This run uses the IHP SG13G2 PDK with a modified .lib file. The gates' delay, capacitance and power values were changed, so the results differ from those of the original IHP SG13G2. The other PDK files (.lef, .gds, wire RC) are unchanged.

**src/rtl/mem_arbiter.sv**
```systemverilog
// Two-master single-port RAM arbiter with a one-deep command register.
// Optional ARB_ROUND_ROBIN_EN: round-robin on contention (default fixed m0 priority).
module mem_arbiter #(
  parameter int          ADDRESS_WIDTH = 32,
  parameter logic [31:0] RAM_TOP       = 32'h00001FFF
) (
  input  logic                     clk,
  input  logic                     rst_n,
  input  logic                     m0_req,
  input  logic                     m0_we,
  input  logic [ADDRESS_WIDTH-1:0] m0_addr,
  input  logic [31:0]              m0_wdata,
  output logic                     m0_gnt,
  output logic                     m0_rvalid,
  output logic [31:0]              m0_rdata,
  output logic                     m0_err,
  input  logic                     m1_req,
  input  logic                     m1_we,
  input  logic [ADDRESS_WIDTH-1:0] m1_addr,
  input  logic [31:0]              m1_wdata,
  output logic                     m1_gnt,
  output logic                     m1_rvalid,
  output logic [31:0]              m1_rdata,
  output logic                     m1_err,
  output logic                     ram_we,
  output logic [ADDRESS_WIDTH-1:0] ram_addr,
  output logic [31:0]              ram_wdata,
  input  logic [31:0]              ram_rdata
);

  localparam logic [ADDRESS_WIDTH-1:0] LAST_WORD =
    ADDRESS_WIDTH'(RAM_TOP - 32'd3);

  typedef enum logic {
    IDLE,
    BUSY
  } state_t;

  state_t state_q;
  state_t state_d;

  logic                     pick_m1;
  logic                     any_gnt;
  logic                     sel_we;
  logic [ADDRESS_WIDTH-1:0] sel_addr;
  logic [31:0]              sel_wdata;
  logic                     sel_bad;

  logic                     cmd_m1;
  logic                     cmd_we;
  logic                     cmd_err;
  logic [ADDRESS_WIDTH-1:0] cmd_addr;
  logic [31:0]              cmd_wdata;
  logic [31:0]              read_data;

`ifdef ARB_ROUND_ROBIN_EN
  // last_grant = 1 means m1 was granted last, so m0 wins next contention
  logic last_grant;

  always_ff @(posedge clk or negedge rst_n) begin
    if (!rst_n) begin
      last_grant <= 1'b1;
    end else if (any_gnt) begin
      last_grant <= pick_m1;
    end
  end

  assign pick_m1 = m1_req & (~m0_req | ~last_grant);
`else
  assign pick_m1 = m1_req & ~m0_req;
`endif

  assign m1_gnt  = rst_n & pick_m1;
  assign m0_gnt  = rst_n & m0_req & ~pick_m1;
  assign any_gnt = m0_gnt | m1_gnt;

  assign sel_we    = pick_m1 ? m1_we    : m0_we;
  assign sel_addr  = pick_m1 ? m1_addr  : m0_addr;
  assign sel_wdata = pick_m1 ? m1_wdata : m0_wdata;
  assign sel_bad   = (sel_addr[1:0] != 2'b00) ||
                     (sel_addr > LAST_WORD);

  always_ff @(posedge clk or negedge rst_n) begin
    if (!rst_n) begin
      cmd_m1    <= 1'b0;
      cmd_we    <= 1'b0;
      cmd_err   <= 1'b0;
      cmd_addr  <= '0;
      cmd_wdata <= '0;
    end else if (any_gnt) begin
      cmd_m1    <= pick_m1;
      cmd_we    <= sel_we;
      cmd_err   <= sel_bad;
      cmd_addr  <= sel_addr;
      cmd_wdata <= sel_wdata;
    end
  end

  always_ff @(posedge clk or negedge rst_n) begin
    if (!rst_n) begin
      state_q <= IDLE;
    end else begin
      state_q <= state_d;
    end
  end

  assign read_data = (cmd_we | cmd_err) ? 32'd0 : ram_rdata;

  always_comb begin
    state_d   = IDLE;
    ram_we    = 1'b0;
    ram_addr  = '0;
    ram_wdata = '0;
    m0_rvalid = 1'b0;
    m1_rvalid = 1'b0;
    m0_rdata  = '0;
    m1_rdata  = '0;
    m0_err    = 1'b0;
    m1_err    = 1'b0;
    unique case (state_q)
      IDLE: begin
        state_d = any_gnt ? BUSY : IDLE;
      end
      BUSY: begin
        state_d   = any_gnt ? BUSY : IDLE;
        ram_we    = cmd_we & ~cmd_err;
        ram_addr  = cmd_addr;
        ram_wdata = cmd_wdata;
        m0_rvalid = ~cmd_m1;
        m1_rvalid = cmd_m1;
        m0_err    = ~cmd_m1 & cmd_err;
        m1_err    = cmd_m1 & cmd_err;
        m0_rdata  = cmd_m1 ? 32'd0 : read_data;
        m1_rdata  = cmd_m1 ? read_data : 32'd0;
      end
      default: begin
        state_d = IDLE;
      end
    endcase
  end

endmodule

```
**config.mk**
```make
export PLATFORM = ihp-sg13g2
export DESIGN_NAME = mem_arbiter
export DESIGN_NICKNAME = d
export VERILOG_FILES = /design/src/rtl/mem_arbiter.sv
export SDC_FILE = /design/constraint.sdc
export NUM_CORES = 1
export LEC_CHECK = 0
export BUFFER_PORTS_ARGS = -buffer_cell sg13g2_buf_2
export CAP_MARGIN = 15
export CORE_MARGIN = 24
export CORE_UTILIZATION = 38
export DETAILED_ROUTE_END_ITERATION = 16
export LIB_FILES = /design/modified/sg13g2_stdcell_typ_1p20V_25C.lib
export PLACE_DENSITY = 0.71
export RECOVER_POWER = 100
export REMOVE_ABC_BUFFERS = 1
export SLEW_MARGIN = 20
export SYNTH_ARGS = -nofsm -noshare
export SYNTH_HDL_FRONTEND = slang
export SYNTH_SLANG_ARGS = --single-unit
```
**constraint.sdc**
```tcl
create_clock -name clk -period 1.08 [get_ports clk]
set_input_delay 0.108 -clock clk [delete_from_list [all_inputs] [get_ports clk]]
set_output_delay 0.108 -clock clk [all_outputs]
set_load 0.05 [all_outputs]
```
**ihp-sg13g2_excerpts/config.mk**
```make
# Some lines of ihp-sg13g2/config.mk
# The design's config.mk overrides what is set with ?=.
export DONT_USE_CELLS += \
sg13g2_lgcp_1 \
sg13g2_sighold \
sg13g2_slgcp_1 \
sg13g2_dfrbp_2
export CORE_MARGIN ?= 17.5
export PLACE_DENSITY ?= 0.65
export MIN_ROUTING_LAYER    ?= Metal2
export MAX_ROUTING_LAYER    ?= Metal5
```
**ihp-sg13g2_excerpts/tech.lef**
```lef
# Some lines of ihp-sg13g2/lef/sg13g2_tech.lef
LAYER Metal2
  TYPE ROUTING ;
  DIRECTION VERTICAL ;
  PITCH 0.48 ;
  WIDTH 0.20 ;
END Metal2
LAYER Metal3
  TYPE ROUTING ;
  DIRECTION HORIZONTAL ;
  PITCH 0.42 ;
  WIDTH 0.20 ;
END Metal3
LAYER Metal4
  TYPE ROUTING ;
  DIRECTION VERTICAL ;
  PITCH 0.48 ;
  WIDTH 0.20 ;
END Metal4
LAYER Metal5
  TYPE ROUTING ;
  DIRECTION HORIZONTAL ;
  PITCH 0.42 ;
  WIDTH 0.20 ;
END Metal5
# Some lines of ihp-sg13g2/lef/sg13g2_stdcell.lef
SITE CoreSite
  CLASS CORE ;
  SIZE 0.48 BY 3.78 ;
END CoreSite
```
**ihp-sg13g2_excerpts/setRC.tcl**
```tcl
# Some lines of ihp-sg13g2/setRC.tcl
# Resistance in kohm and capacitance in pF, per um of wire. Final timing uses extracted values instead.
set_layer_rc -layer Metal2 -resistance 2.53519E-03 -capacitance 1.69121E-04
set_layer_rc -layer Metal3 -resistance 1.54329E-03 -capacitance 1.82832E-04
set_layer_rc -layer Metal4 -resistance 6.31424E-04 -capacitance 1.66454E-04
set_layer_rc -layer Metal5 -resistance 6.84051E-04 -capacitance 8.57431E-05
set_wire_rc -signal -resistance 2.07259E-03 -capacitance 1.73072E-04
set_wire_rc -clock -resistance 2.48603E-03 -capacitance 1.44812E-04
```
**ihp-sg13g2_excerpts/modified/cells.lib**
```liberty
/* Modified .lib (not the original IHP SG13G2 values) */
/* Excerpt of the modified library that the flow read. It holds, for a selection of cell families,
   the type with the most instances after synthesis of the first run. It also covers part of the
   worst setup path after layout of the first run. Delay tables are given for some arcs of that
   path, cut to the rows and columns near its slews and loads. Further tables are examples, with
   their first few index points only. Everything else is left out. */
/* /design/modified/sg13g2_stdcell_typ_1p20V_25C.lib (modified) */
library (sg13g2_stdcell_typ_1p20V_25C) {
  delay_model : table_lookup;
  capacitive_load_unit (1,pf);
  leakage_power_unit : "1pW";
  time_unit : "1ns";
  voltage_unit : "1V";
  input_threshold_pct_fall : 50;
  input_threshold_pct_rise : 50;
  nom_voltage : 1.2;
  output_threshold_pct_fall : 50;
  output_threshold_pct_rise : 50;
  slew_lower_threshold_pct_fall : 20;
  slew_lower_threshold_pct_rise : 20;
  slew_upper_threshold_pct_fall : 80;
  slew_upper_threshold_pct_rise : 80;
  power_lut_template (POWER_7x7ds1) {
    variable_1 : input_transition_time;
    variable_2 : total_output_net_capacitance;
  }
  lu_table_template (TIMING_DELAY_7x7ds1) {
    variable_1 : input_net_transition;
    variable_2 : total_output_net_capacitance;
  }
  power_lut_template (passive_POWER_7x1ds1) {
    variable_1 : input_transition_time;
  }
  cell (sg13g2_a221oi_1) {
    area : 14.5152;
    cell_leakage_power : 165.749;
    pin (Y) {
      direction : "output";
      function : "!((A1*A2)+(B1*B2)+C1)";
      max_capacitance : 0.3;
      timing () {
        related_pin : "A1";
        timing_sense : negative_unate;
        timing_type : combinational;
        cell_rise (TIMING_DELAY_7x7ds1) {
          index_1 ("0.0186, 0.0966");
          index_2 ("0.001, 0.0234");
          values ( \
            "0.0694135, 0.199778", \
            "0.0878391, 0.21957" \
          );
        }
      }
    }
    pin (A1) {
      direction : "input";
      capacitance : 0.00347086;
      rise_capacitance : 0.00344126;
      fall_capacitance : 0.00350046;
    }
    pin (A2) {
      direction : "input";
      capacitance : 0.00351289;
      rise_capacitance : 0.00356939;
      fall_capacitance : 0.0034564;
    }
    pin (B1) {
      direction : "input";
      capacitance : 0.0034217;
      rise_capacitance : 0.00341197;
      fall_capacitance : 0.00343143;
    }
    pin (B2) {
      direction : "input";
      capacitance : 0.00353409;
      rise_capacitance : 0.00360974;
      fall_capacitance : 0.00345845;
    }
    pin (C1) {
      direction : "input";
      capacitance : 0.0033414;
      rise_capacitance : 0.00343204;
      fall_capacitance : 0.00325076;
    }
  }
  cell (sg13g2_and2_1) {
    area : 9.072;
    cell_leakage_power : 101.831;
    pin (X) {
      direction : "output";
      function : "(A*B)";
      max_capacitance : 0.3;
      timing () {
        related_pin : "B";
        timing_sense : positive_unate;
        timing_type : combinational;
        cell_rise (TIMING_DELAY_7x7ds1) {
          index_1 ("0.0186, 0.0966, 0.174");
          index_2 ("0.001, 0.0234");
          values ( \
            "0.063778, 0.125736", \
            "0.0916038, 0.154273", \
            "0.110574, 0.174321" \
          );
        }
      }
      internal_power () {
        related_pin : "B";
        rise_power (POWER_7x7ds1) {
          index_1 ("0.0186, 0.0966, 0.174");
          index_2 ("0.001, 0.0234");
          values ( \
            "0.00588025, 0.00618311", \
            "0.00569473, 0.00596584", \
            "0.00566093, 0.00588693" \
          );
        }
      }
    }
    pin (A) {
      direction : "input";
      capacitance : 0.00251713;
      rise_capacitance : 0.00251893;
      fall_capacitance : 0.00251533;
    }
    pin (B) {
      direction : "input";
      capacitance : 0.00251076;
      rise_capacitance : 0.0025636;
      fall_capacitance : 0.00245791;
    }
  }
  cell (sg13g2_buf_2) {
    area : 9.072;
    pin (X) {
      direction : "output";
      function : "A";
      max_capacitance : 0.6;
      timing () {
        related_pin : "A";
        timing_sense : positive_unate;
        timing_type : combinational;
        cell_rise (TIMING_DELAY_7x7ds1) {
          index_1 ("0.0186, 0.0966");
          index_2 ("0.001, 0.0468, 0.078");
          values ( \
            "0.0330803, 0.0744592, 0.100281", \
            "0.05517, 0.0971866, 0.12298" \
          );
        }
      }
    }
    pin (A) {
      direction : "input";
      capacitance : 0.00322169;
      rise_capacitance : 0.00327549;
      fall_capacitance : 0.00316789;
    }
  }
  cell (sg13g2_buf_4) {
    area : 14.5152;
    cell_leakage_power : 256.389;
    pin (X) {
      direction : "output";
      function : "A";
      max_capacitance : 1.2;
    }
    pin (A) {
      direction : "input";
      capacitance : 0.00455364;
      rise_capacitance : 0.00474682;
      fall_capacitance : 0.00436049;
    }
  }
  cell (sg13g2_dfrbpq_1) {
    area : 48.9888;
    cell_leakage_power : 525.831;
    pin (Q) {
      direction : "output";
      function : "IQ";
      max_capacitance : 0.3;
    }
    pin (CLK) {
      direction : "input";
      capacitance : 0.00365598;
      rise_capacitance : 0.00391954;
      fall_capacitance : 0.00334848;
      internal_power () {
        rise_power (passive_POWER_7x1ds1) {
          index_1 ("0.0186, 0.0966, 0.174");
          values ( \
            "0.0127038, 0.0122596, 0.0122899" \
          );
        }
      }
    }
    pin (D) {
      direction : "input";
      capacitance : 0.0018739;
      rise_capacitance : 0.00186058;
      fall_capacitance : 0.00188723;
    }
    pin (RESET_B) {
      direction : "input";
      capacitance : 0.00671439;
      rise_capacitance : 0.0067275;
      fall_capacitance : 0.00670346;
    }
    ff (IQ,IQN) {
      clear : "RESET_B'";
      clocked_on : "CLK";
      next_state : "D";
    }
  }
  cell (sg13g2_dfrbpq_2) {
    area : 50.8032;
    pin (Q) {
      direction : "output";
      function : "IQ";
      max_capacitance : 0.6;
      timing () {
        related_pin : "CLK";
        timing_sense : non_unate;
        timing_type : rising_edge;
        cell_rise (TIMING_DELAY_7x7ds1) {
          index_1 ("0.0186, 0.0966");
          index_2 ("0.001, 0.0468, 0.078");
          values ( \
            "0.095463, 0.13637, 0.161198", \
            "0.116866, 0.157767, 0.182577" \
          );
        }
      }
    }
    pin (CLK) {
      direction : "input";
      capacitance : 0.00366836;
      rise_capacitance : 0.00393237;
      fall_capacitance : 0.00336034;
    }
    pin (D) {
      direction : "input";
      capacitance : 0.00187873;
      rise_capacitance : 0.0018656;
      fall_capacitance : 0.00189188;
    }
    pin (RESET_B) {
      direction : "input";
      capacitance : 0.00677255;
      rise_capacitance : 0.00678623;
      fall_capacitance : 0.00676116;
    }
    ff (IQ,IQN) {
      clear : "RESET_B'";
      clocked_on : "CLK";
      next_state : "D";
    }
  }
  cell (sg13g2_inv_1) {
    area : 5.4432;
    cell_leakage_power : 64.8933;
    pin (Y) {
      direction : "output";
      function : "!(A)";
      max_capacitance : 0.3;
      timing () {
        related_pin : "A";
        timing_sense : negative_unate;
        timing_type : combinational;
        cell_rise (TIMING_DELAY_7x7ds1) {
          index_1 ("0.0186, 0.0966, 0.174");
          index_2 ("0.001, 0.0234");
          values ( \
            "0.0168631, 0.0696155", \
            "0.0326634, 0.104451", \
            "0.0405566, 0.132045" \
          );
        }
      }
    }
    pin (A) {
      direction : "input";
      capacitance : 0.00318287;
      rise_capacitance : 0.00324031;
      fall_capacitance : 0.00312544;
    }
  }
  cell (sg13g2_mux2_1) {
    area : 18.144;
    cell_leakage_power : 150.267;
    pin (X) {
      direction : "output";
      function : "(!S*A0)+(S*A1)";
      max_capacitance : 0.3;
      timing () {
        related_pin : "A0";
        timing_sense : positive_unate;
        timing_type : combinational;
        cell_rise (TIMING_DELAY_7x7ds1) {
          index_1 ("0.0186, 0.0966");
          index_2 ("0.001, 0.0234");
          values ( \
            "0.0404365, 0.076582", \
            "0.0586134, 0.0949291" \
          );
        }
      }
      internal_power () {
        related_pin : "S";
        rise_power (POWER_7x7ds1) {
          index_1 ("0.0186, 0.0966");
          index_2 ("0.001, 0.0234");
          values ( \
            "0.00798756, 0.00832249", \
            "0.00790718, 0.00822512" \
          );
        }
      }
    }
    pin (A0) {
      direction : "input";
      capacitance : 0.00347569;
      rise_capacitance : 0.00352876;
      fall_capacitance : 0.0034226;
    }
    pin (A1) {
      direction : "input";
      capacitance : 0.00360576;
      rise_capacitance : 0.00365862;
      fall_capacitance : 0.0035529;
    }
    pin (S) {
      direction : "input";
      capacitance : 0.00631289;
      rise_capacitance : 0.00637074;
      fall_capacitance : 0.00625504;
    }
  }
  cell (sg13g2_nand2_1) {
    area : 7.2576;
    cell_leakage_power : 63.3716;
    pin (Y) {
      direction : "output";
      function : "!(A*B)";
      max_capacitance : 0.3;
      timing () {
        related_pin : "A";
        timing_sense : negative_unate;
        timing_type : combinational;
        cell_rise (TIMING_DELAY_7x7ds1) {
          index_1 ("0.0186, 0.0966");
          index_2 ("0.001, 0.0234");
          values ( \
            "0.0122677, 0.0469046", \
            "0.023601, 0.069937" \
          );
        }
      }
    }
    pin (A) {
      direction : "input";
      capacitance : 0.00279935;
      rise_capacitance : 0.00283981;
      fall_capacitance : 0.00275889;
    }
    pin (B) {
      direction : "input";
      capacitance : 0.00288878;
      rise_capacitance : 0.00300315;
      fall_capacitance : 0.00277439;
    }
  }
  cell (sg13g2_nor2b_1) {
    area : 9.072;
    pin (Y) {
      direction : "output";
      function : "!(A+!B_N)";
      max_capacitance : 0.3;
      timing () {
        related_pin : "B_N";
        timing_sense : positive_unate;
        timing_type : combinational;
        cell_rise (TIMING_DELAY_7x7ds1) {
          index_1 ("0.0186, 0.0966");
          index_2 ("0.001, 0.0234, 0.039");
          values ( \
            "0.0366642, 0.103631, 0.149427", \
            "0.0537688, 0.120862, 0.166799" \
          );
        }
      }
    }
    pin (A) {
      direction : "input";
      capacitance : 0.00406364;
      rise_capacitance : 0.00416636;
      fall_capacitance : 0.00396092;
    }
    pin (B_N) {
      direction : "input";
      capacitance : 0.00314964;
      rise_capacitance : 0.00319162;
      fall_capacitance : 0.00310768;
    }
  }
  cell (sg13g2_nor4_1) {
    area : 10.8864;
    cell_leakage_power : 127.695;
    pin (Y) {
      direction : "output";
      function : "!(A+B+C+D)";
      max_capacitance : 0.3;
    }
    pin (A) {
      direction : "input";
      capacitance : 0.00415158;
      rise_capacitance : 0.00410384;
      fall_capacitance : 0.00419932;
    }
    pin (B) {
      direction : "input";
      capacitance : 0.00417417;
      rise_capacitance : 0.00416148;
      fall_capacitance : 0.00418685;
    }
    pin (C) {
      direction : "input";
      capacitance : 0.00413154;
      rise_capacitance : 0.00415078;
      fall_capacitance : 0.00411229;
    }
    pin (D) {
      direction : "input";
      capacitance : 0.0039373;
      rise_capacitance : 0.004065;
      fall_capacitance : 0.00380961;
    }
  }
  cell (sg13g2_o21ai_1) {
    area : 9.072;
    cell_leakage_power : 138.038;
    pin (Y) {
      direction : "output";
      function : "!((A1+A2)*B1)";
      max_capacitance : 0.3;
      timing () {
        related_pin : "A1";
        timing_sense : negative_unate;
        timing_type : combinational;
        cell_rise (TIMING_DELAY_7x7ds1) {
          index_1 ("0.0186, 0.0966");
          index_2 ("0.001, 0.0234, 0.039");
          values ( \
            "0.0394365, 0.13194, 0.195281", \
            "0.0562555, 0.151059, 0.214566" \
          );
        }
      }
    }
    pin (A1) {
      direction : "input";
      capacitance : 0.00445045;
      rise_capacitance : 0.00457272;
      fall_capacitance : 0.00432817;
    }
    pin (A2) {
      direction : "input";
      capacitance : 0.00440959;
      rise_capacitance : 0.00465635;
      fall_capacitance : 0.00416283;
    }
    pin (B1) {
      direction : "input";
      capacitance : 0.00423671;
      rise_capacitance : 0.0043555;
      fall_capacitance : 0.00411792;
    }
  }
}
```
The following results are with the modified .lib, not the original.
Cells and area after synthesis of the first run, for the excerpt's cell types.
Instances and area: and2_1 (count 132, area of all instances 1197.5 µm²); mux2_1 (count 130, area of all instances 2358.7 µm²); dfrbpq_1 (count 68, area of all instances 3331.2 µm²); nor4_1 (count 10, area of all instances 108.9 µm²); buf_4 (count 8, area of all instances 116.1 µm²); buf_2 (count 6, area of all instances 54.4 µm²); nand2_1 (count 4, area of all instances 29.0 µm²); inv_1 (count 4, area of all instances 21.8 µm²); nor2b_1 (count 2, area of all instances 18.1 µm²); a221oi_1 (count 1, area of all instances 14.5 µm²); o21ai_1 (count 1, area of all instances 9.1 µm²); types not in the excerpt (11) (count 27, area of all instances 451.8 µm²); total (count 393, area of all instances 7711.2 µm²).

Slew, load and delay along the final worst setup path of the first run. With extracted wires. A load is pins plus wire; the timer also models wire resistance, so a delay can differ from the table's value at that load.

Kind: register -> output. Clock arrival at the launching flip-flop: 0.1736 ns.

Arc by arc: dfrbpq_2 (arc CLK to Q, edges rise to rise, input wire delay 0.0000 ns, input transition 0.0152 ns, fanout 8, load capacitance 0.0306 pF, cell delay 0.1207 ns); nor2b_1 (arc B_N to Y, edges rise to rise, input wire delay 0.0004 ns, input transition 0.0417 ns, fanout 3, load capacitance 0.0134 pF, cell delay 0.0787 ns); and2_2 (arc B to X, edges rise to rise, input wire delay 0.0001 ns, input transition 0.0640 ns, fanout 3, load capacitance 0.0206 pF, cell delay 0.1254 ns); buf_8 (arc A to X, edges rise to rise, input wire delay 0.0002 ns, input transition 0.0524 ns, fanout 8, load capacitance 0.0371 pF, cell delay 0.0509 ns); buf_8 (arc A to X, edges rise to rise, input wire delay 0.0001 ns, input transition 0.0190 ns, fanout 8, load capacitance 0.0307 pF, cell delay 0.0398 ns); buf_2 (arc A to X, edges rise to rise, input wire delay 0.0003 ns, input transition 0.0164 ns, fanout 8, load capacitance 0.0315 pF, cell delay 0.0597 ns); buf_2 (arc A to X, edges rise to rise, input wire delay 0.0004 ns, input transition 0.0432 ns, fanout 8, load capacitance 0.0307 pF, cell delay 0.0668 ns); and2_1 (arc B to X, edges rise to rise, input wire delay 0.0002 ns, input transition 0.0426 ns, fanout 1, load capacitance 0.0067 pF, cell delay 0.0880 ns); buf_2 (arc A to X, edges rise to rise, input wire delay 0.0001 ns, input transition 0.0356 ns, fanout 1, load capacitance 0.0568 pF, cell delay 0.0870 ns).

Data arrival time: 0.8936 ns. Required time: 0.9720 ns. Setup slack: 0.0784 ns.

The following results are with the modified .lib, not the original.
==> key figures, run 1 <==
Global route
  – Largest net degree at the start of global routing: 17
  – Metal4 usage: 0
  – Total track usage: 0.0905
  – Metal3 usage: 0.148
  – Initial antenna violation count: 0
  – Vias in the first global route: approximately 4300
  – Global-route wire length before repair: around 35000 µm
  – Gr ovfl total: 0
  – Most crowded layer after global routing: Metal2
  – GRT Metal2 Usage: 0.222

Run status
  – Outcome: complete, but fails checks
  – Failing checks: max-fanout violations

Cells and area
  – Util after Layout: 0.557
  – Nets: about 900
  – Antenna fix cells: 0
  – Share of cells above drive strength 1: 0.309
  – Synthesis-to-layout area growth: 43.5%

Yosys
  – Post-Syn Instances: between 300 and 400
  – Avg Cell Area, Syn: a little under 20 µm²
  – Ys Warns: 1
  – Syn Std Cell Area: slightly below 8000 µm²
  – Seq/Total Area, Yosys: 0.432
  – Distinct cells, synth: 22
  – Synth Register Bits: 68

Route
  – Post-DRT Antenna Nets: 0
  – Post-DR wirelength/cell: 33.6 µm
  – Initial drt markers: between 150 and 200
  – Drt first pass iters: 4
  – Vias per cell: 5.33
  – Vias: 3984
  – Post-Route WL: around 25000 µm
  – Post-route DRC: 0

Clock network
  – Clock slew at reported path FFs: about 0.020 ns
  – Bufs on Longest Clock Path: 2
  – Root buffer cell: buf_8
  – Skew-Pair Late Insertion Delay: between 0.15 and 0.2 ns
  – CTS tree: done
  – Clk sink count: a little under 70
  – Total CTS buffers: 17
  – Cts hold-fix bufs: 0
  – Htree depth: 4

Pwr
  – Flop pwr share: 0.526
  – Comb power frac: 0.156
  – Pwr Total: ~8600 µW
  – Sw Pwr: between 2000 and 2500 µW
  – Leak: ~0.66 µW
  – Power Internal: between 6000 and 7000 µW
  – VDD IR max: between 10 and 15 mV
  – Switching share of power: 0.240
  – Clock share of power: 0.318
  – Cell area power density: around 780 nW/µm²

STA
  – Worst hold margin: between 0.07 and 0.08 ns
  – Final Hold Fails: 0
  – Slew HR: 0.927
  – Final setup TNS: 0 ns
  – Final Cycle Share: 0.927
  – Slew Viols, Final: 0
  – Final Skew: 0 ns
  – Min Tclk post-route: 1.00 ns
  – Slew @ Worst Pin: 0.182 ns
  – Final setup viols: 0
  – Max-fanout violation count: 1
  – Peak Freq: 998 MHz

Floorplanning
  – Num ports: approximately 300
  – Row cnt: 37
  – Tapcell count: 0
  – Core area: about 20000 µm²
  – Starting density of the core: 0.388
  – DIE AREA: between 30000 and 40000 µm²
  – Die W: approximately 190 µm
  – DIE HEIGHT: 190 µm

Setup path
  – Setup Crit Path Kind: reg -> out
  – Worst Path Arrival: about 0.89 ns
  – Critical path launch point type: register
  – Required time of the critical path: between 0.9 and 1 ns
  – CP Max Fanout: 8
  – Crit. End Element: primary output
  – Reg2Reg Depth: 2

Min path
  – HP Class: in -> reg
  – Count of cells along the worst hold path: 3

Placement
  – GPL Wtd Cong: 0.696
  – HPWL after DPL: 21800 µm
  – IO Port Bufs: 300

Flow run
  – Max cap viols: 0
==> cell usage in the layout, fill, tap and decap left out, drive strengths merged <==
cell    instances
nand2b          1
nand3           1
nand2           4
o21ai           1
buf           384
mux2          130
a21oi           1
dfrbpq         68
and3            1
and4            1
a221oi          1
inv             5
nor2            3
nor2b           2
and2          132
nor3            2
nor4           10
==> state kept, by name, summed over array words and instances (netlist names) <==
register   cells
cmd_we         1
cmd_err        1
cmd_m1         1
cmd_addr      32
cmd_wdata     32
state_q        1
==> final cells by class <==
cell class	count	area [µm²]
flip-flops and latches	68	3330
repair buffers	355	3010
inverters	5	29.0
clock buffers	29	858
fillers	1167	8810
multi-input cells	290	3830
==> layer usage <==
| layer | vias up | routed length (µm) |
|---|---|---|
| Metal1 | 2085 | - |
| Metal2 | 1852 | 13400 |
| Metal3 | 47 | 11500 |
| Metal4 | 0 | 252 |
| Metal5 | - | 0 |
==> power groups by stage <==
stage          Clock, µW  Sequential [µW]  Combinational [µW]
5_1_grt             2890             4580                1440
3_5_place_dp           0             4560                1390
2_1_floorplan          0             4520                 904
4_1_cts             2780             4550                1400
3_3_place_gp           0             4550                1360
6_report            2750             4540                1340
==> kinds of logic (layout without fill, tap and decap cells) <==
family / Yosys count / after routing / synth area share
simple gates: 157 / 157 / 0.187
buf+inv: 35 / 389 / 0.0713
compound gates: 3 / 3 / 0.00424
mux: 130 / 130 / 0.306
flops: 68 / 68 / 0.432
==> metrics by stage <==
step,std cells,setup WS [ns],area (µm²)
after detailed placement,716,0.149,10400
after global routing,747,-0.00502,11100
after global placement,716,0.215,10400
final,747,0.0783,11100
after CTS,745,0.000451,11200
after floorplan,363,-0.855,7190
==> cell usage after synthesis <==
| library cell | n | area share |
|---|---|---|
| and2_1 | 132 | 0.16 |
| mux2_1 | 130 | 0.31 |
| dfrbpq_1 | 68 | 0.43 |
| nor4_1 | 10 | 0.014 |
| buf_4 | 8 | 0.015 |
| buf_1 | 7 | 0.0066 |
| buf_2 | 6 | 0.0071 |
| buf_8 | 5 | 0.015 |
| buf_16 | 4 | 0.024 |
| inv_1 | 4 | 0.0028 |
| nand2_1 | 4 | 0.0038 |
| nor2_1 | 3 | 0.0028 |
| nor2b_1 | 2 | 0.0024 |
| nor3_1 | 2 | 0.0024 |
| a21oi_1 | 1 | 0.0012 |
| a221oi_1 | 1 | 0.0019 |
| and3_1 | 1 | 0.0016 |
| and4_1 | 1 | 0.0019 |
| inv_2 | 1 | 0.00094 |
| nand2b_1 | 1 | 0.0012 |
| nand3_1 | 1 | 0.0012 |
| o21ai_1 | 1 | 0.0012 |
==> final timing paths <==
kind | to | slack (ns) | startpoint
max | m0_rdata[29] | 0.08 | state_q$_DFF_PN0_
min | cmd_wdata[12]$_DFFE_PN0P_ | 0.08 | m1_wdata[12]
max reg2reg | cmd_err$_DFFE_PN0P_ | 0.75 | cmd_err$_DFFE_PN0P_
min reg2reg | cmd_wdata[20]$_DFFE_PN0P_ | 0.17 | cmd_wdata[20]$_DFFE_PN0P_
max in group asynchronous | cmd_wdata[2]$_DFFE_PN0P_ | 0.52 | rst_n
min in group asynchronous | cmd_addr[3]$_DFFE_PN0P_ | 0.11 | rst_n
==> repair_timing <==
item	in CTS	in global routing
pin swaps	0	1
endpoints found under the setup margin	16	31
endpoints found under the hold margin	0	0
gates cloned	0	0
resized for setup	4	10
setup buffers	0	2
==> worst max-delay path, stage by stage (launching register included) <==
cell      delay (ns)
dfrbpq_2        0.12
nor2b_1         0.08
and2_2          0.13
buf_8           0.05
buf_8           0.04
buf_2           0.06
buf_2           0.07
and2_1          0.09
buf_2           0.09
Power figures use the tool's default switching activity.
==> inputs of run 2 (changes only) <==
ABC_AREA = 1   (was unset)
PLACE_DENSITY = 0.69   (was 0.71)
The following results are with the modified .lib, not the original.
==> run 2 against run 1 <==
Compared with the run above:
- the run still ends with max-fanout violations unresolved
- critical path type unchanged
- sequential share of layout area fell by 1.6 points
- sequential power fell by 0.9%
- largest cell class unchanged
- routed wire length rose by 2.1%
- worst hold slack got worse by 0.012 ns
- combinational power rose by 11%
- highest routed layer unchanged
- cell area rose by 5.7%
- fmax rose by 2.1%
- synthesized cell count rose by 66%
- cell count rose by 36%
- utilization fell by 2.7 points
- clock power barely moved
==> key figures, run 2 <==
Run status
  – Outcome: complete, but fails checks
  – Failing checks: max-fanout violations

Cells and area
  – Synthesis-to-layout area growth: 36.4%
  – Util after Layout: 0.530 (-0.0271)
  – Most frequent cells in the layout: 197 x buf_1, 194 x buf_2, 103 x inv_1, 99 x nand2_1, 68 x dfrbpq_1
  – Antenna fix cells: 0 (unchanged)
  – Share of cells above drive strength 1: 0.244 (-0.0656)
  – Nets: 1170 (+30%)
  – Top flop regs: cmd_addr (32), cmd_wdata (32)
  – Area of the multi-input gates: 3830 µm² (unchanged)
  – Cell Count, Final, Fillers Out: 1014 (+36%)
  – Most common cell after layout, fill and taps aside: buf_1
  – Fill count: 1429 (+22%)
  – Register area: 3330 µm² (about the same)

Global route
  – Total track usage: 0.0858 (-0.00470)
  – Gr ovfl total: 0 (unchanged)
  – Global-route wire length before repair: 37200 µm (+5.1%)
  – Initial antenna violation count: 0 (unchanged)
  – Largest net degree at the start of global routing: 17 (unchanged)
  – Vias in the first global route: 5289 (+22%)

Setup path
  – Critical path launch point type: register
  – FF-to-FF setup slack: 0.70 ns (-0.05 ns)
  – Crit path from: cmd_err$_DFFE_PN0P_
  – Crit. End Element: primary output
  – R2r startpoint: cmd_err$_DFFE_PN0P_
  – Worst Path Arrival: 0.87 ns (-0.02 ns)
  – CP Max Fanout: 8 (unchanged)
  – Worst R2R End: cmd_err$_DFFE_PN0P_
  – Setup Crit Path Kind: reg -> out
  – Reg2Reg Depth: 3 (+1)
  – Required time of the critical path: 0.97 ns (about the same)

Route
  – Initial drt markers: 194 (+7.8%)
  – Post-DR wirelength/cell: 25.3 µm (-25%)
  – WL Metal3: 13400 µm (+17%)
  – Post-Route WL: 25700 µm (+2.1%)
  – Post-route DRC: 0 (unchanged)
  – Vias per cell: 4.95 (-7.2%)
  – Drt first pass iters: 4 (unchanged)
  – WL Metal4: 112 µm (-56%)
  – Post-DRT Antenna Nets: 0 (unchanged)
  – Vias: 5016 (+26%)
  – WL Metal2: 12100 µm (-9.2%)

Placement
  – Dpl cells: 985 (+38%)
  – IO Port Bufs: 300 (unchanged)
  – GPL Wtd Cong: 0.643 (-7.5%)
  – HPWL after DPL: 22300 µm (+2.2%)

STA
  – Max-fanout violation count: 1 (unchanged)
  – Final setup viols: 0 (unchanged)
  – Final Cycle Share: 0.908 (-0.0191)
  – Slew Viols, Final: 0 (unchanged)
  – Worst hold margin: 0.0682 ns (-0.0116 ns)
  – Peak Freq: 1020 MHz (+2.1%)
  – Slew @ Worst Pin: 0.166 ns (-0.0157 ns)
  – Slew HR: 0.934 (+0.00625)
  – Final Hold Fails: 0 (unchanged)
  – Final Skew: 0 ns (unchanged)
  – RSZ-0062 raised after global routing: no
  – Min Tclk post-route: 0.981 ns (-0.0206 ns)

Floorplanning
  – Die W: 198 µm (+4.1%)
  – Tapcell count: 0 (unchanged)
  – DIE HEIGHT: 198 µm (+4.1%)
  – Num ports: 301 (unchanged)
  – DIE AREA: 39300 µm² (+8.3%)
  – Row cnt: 39 (+5.4%)
  – Core area: 22100 µm² (+11%)
  – Starting density of the core: 0.388 (+0.000421)

Yosys
  – Distinct cells, synth: 25 (+14%)
  – Post-Syn Instances: 654 (+66%)
  – Seq/Total Area, Yosys: 0.388 (-0.0436)
  – Syn Std Cell Area: 8580 µm² (+11%)
  – Synth Register Bits: 68 (unchanged)
  – Top cells by area, synth: dfrbpq_1 39%, nand2_1 8.3%, nor3_1 6.9%
  – Post-synth top area cell: dfrbpq_1
  – Post-synth top area share: 0.388 (-0.0436)
  – Avg Cell Area, Syn: 13.1 µm² (-33%)
  – Most common cell in the synthesized netlist: inv_1
  – Ys Warns: 1 (unchanged)
  – Post-synth top cells: 103 x inv_1, 98 x nand2_1, 68 x dfrbpq_1
  – Primary FF master, synth: dfrbpq_1

Clock network
  – Clk sink count: 68 (unchanged)
  – CTS tree: done
  – Total CTS buffers: 17 (unchanged)
  – Clock slew at reported path FFs: 0.01 ns (about the same)
  – Bufs on Longest Clock Path: 2 (unchanged)
  – Postcts setup bufs: 0 (unchanged)
  – Cts hold-fix bufs: 0 (unchanged)
  – PostCTS Resize Cnt: 0 (-4)
  – Htree depth: 4 (unchanged)
  – Skew-Pair Late Insertion Delay: 0.18 ns (about the same)
  – Root buffer cell: buf_8

Pwr
  – Cell area power density: 744 nW/µm² (-4.6%)
  – Pwr Total: 8710 µW (+0.84%)
  – VDD IR max: 18.6 mV (+82%)
  – Leak: 0.760 µW (+15%)

Min path
  – Min-Delay Endpoint: cmd_wdata[20]$_DFFE_PN0P_
  – Count of cells along the worst hold path: 3 (unchanged)
  – HP Class: in -> reg
  – Worst hold start: m1_wdata[20]

Flow run
  – Max cap viols: 0 (unchanged)
==> run 2: logic make-up (layout without fill, tap and decap cells) <==
family / after synthesis / after routing / synth area share
buffers and inverters: 154 / 514 / 0.163
AO/OA/AOI/OAI: 100 / 100 / 0.113
AND/OR/NAND/NOR: 322 / 322 / 0.315
multiplexers: 10 / 10 / 0.0212
flip-flops: 68 / 68 / 0.388
==> run 2: worst max path at each step <==
stage / endpoint / slack, ns / cells past startpoint
final: m0_rdata[7] / 0.1 / 6
after global routing: m0_rdata[7] / 0.004 / 6
after CTS: m0_rdata[7] / 0.09 / 6
after detailed placement: cmd_err$_DFFE_PN0P_ / 0.27 / 13
after global placement: m0_rdata[22] / 0.28 / 6
after floorplan: cmd_err$_DFFE_PN0P_ / -0.38 / 8
==> run 2: area by class of cell <==
| type | count | share of cell area |
|---|---|---|
| multi-input cells | 432 | 0.328 |
| repair buffers | 379 | 0.263 |
| flip-flops and latches | 68 | 0.285 |
| clock buffers | 29 | 0.0734 |
| inverters | 106 | 0.0507 |
==> run 2: metal layers <==
metal / vias up / part of all wire / global-route usage
Metal4: 0 / 0.0044 / 0
Metal2: 2197 / 0.47 / 0.186
Metal3: 28 / 0.52 / 0.159
Metal1: 2791 / - / -
Metal5: - / 0 / 0
==> run 2: per-stage QoR <==
step | TNS, ns | setup slack (ns) | cell area, µm²
finish | 0 | 0.0990 | 11700
CTS | 0 | 0.0884 | 11900
global placement | 0 | 0.277 | 11100
floorplan | -36.78 | -0.376 | 7770
detailed placement | 0 | 0.265 | 11100
global route | 0 | 0.00444 | 11700
==> run 2: report_power, final <==
group          total [µW]  switching, µW  internal, µW
clock                2720           1080          1640
combinational        1490           1070           419
sequential           4500            140          4350
==> run 2: critical path, cell delays in order, from the launching register on <==
cell	delay [ns]
dfrbpq_1	0.11
inv_1	0.09
nand2_1	0.13
buf_1	0.11
buf_1	0.10
nor3_1	0.07
buf_2	0.09
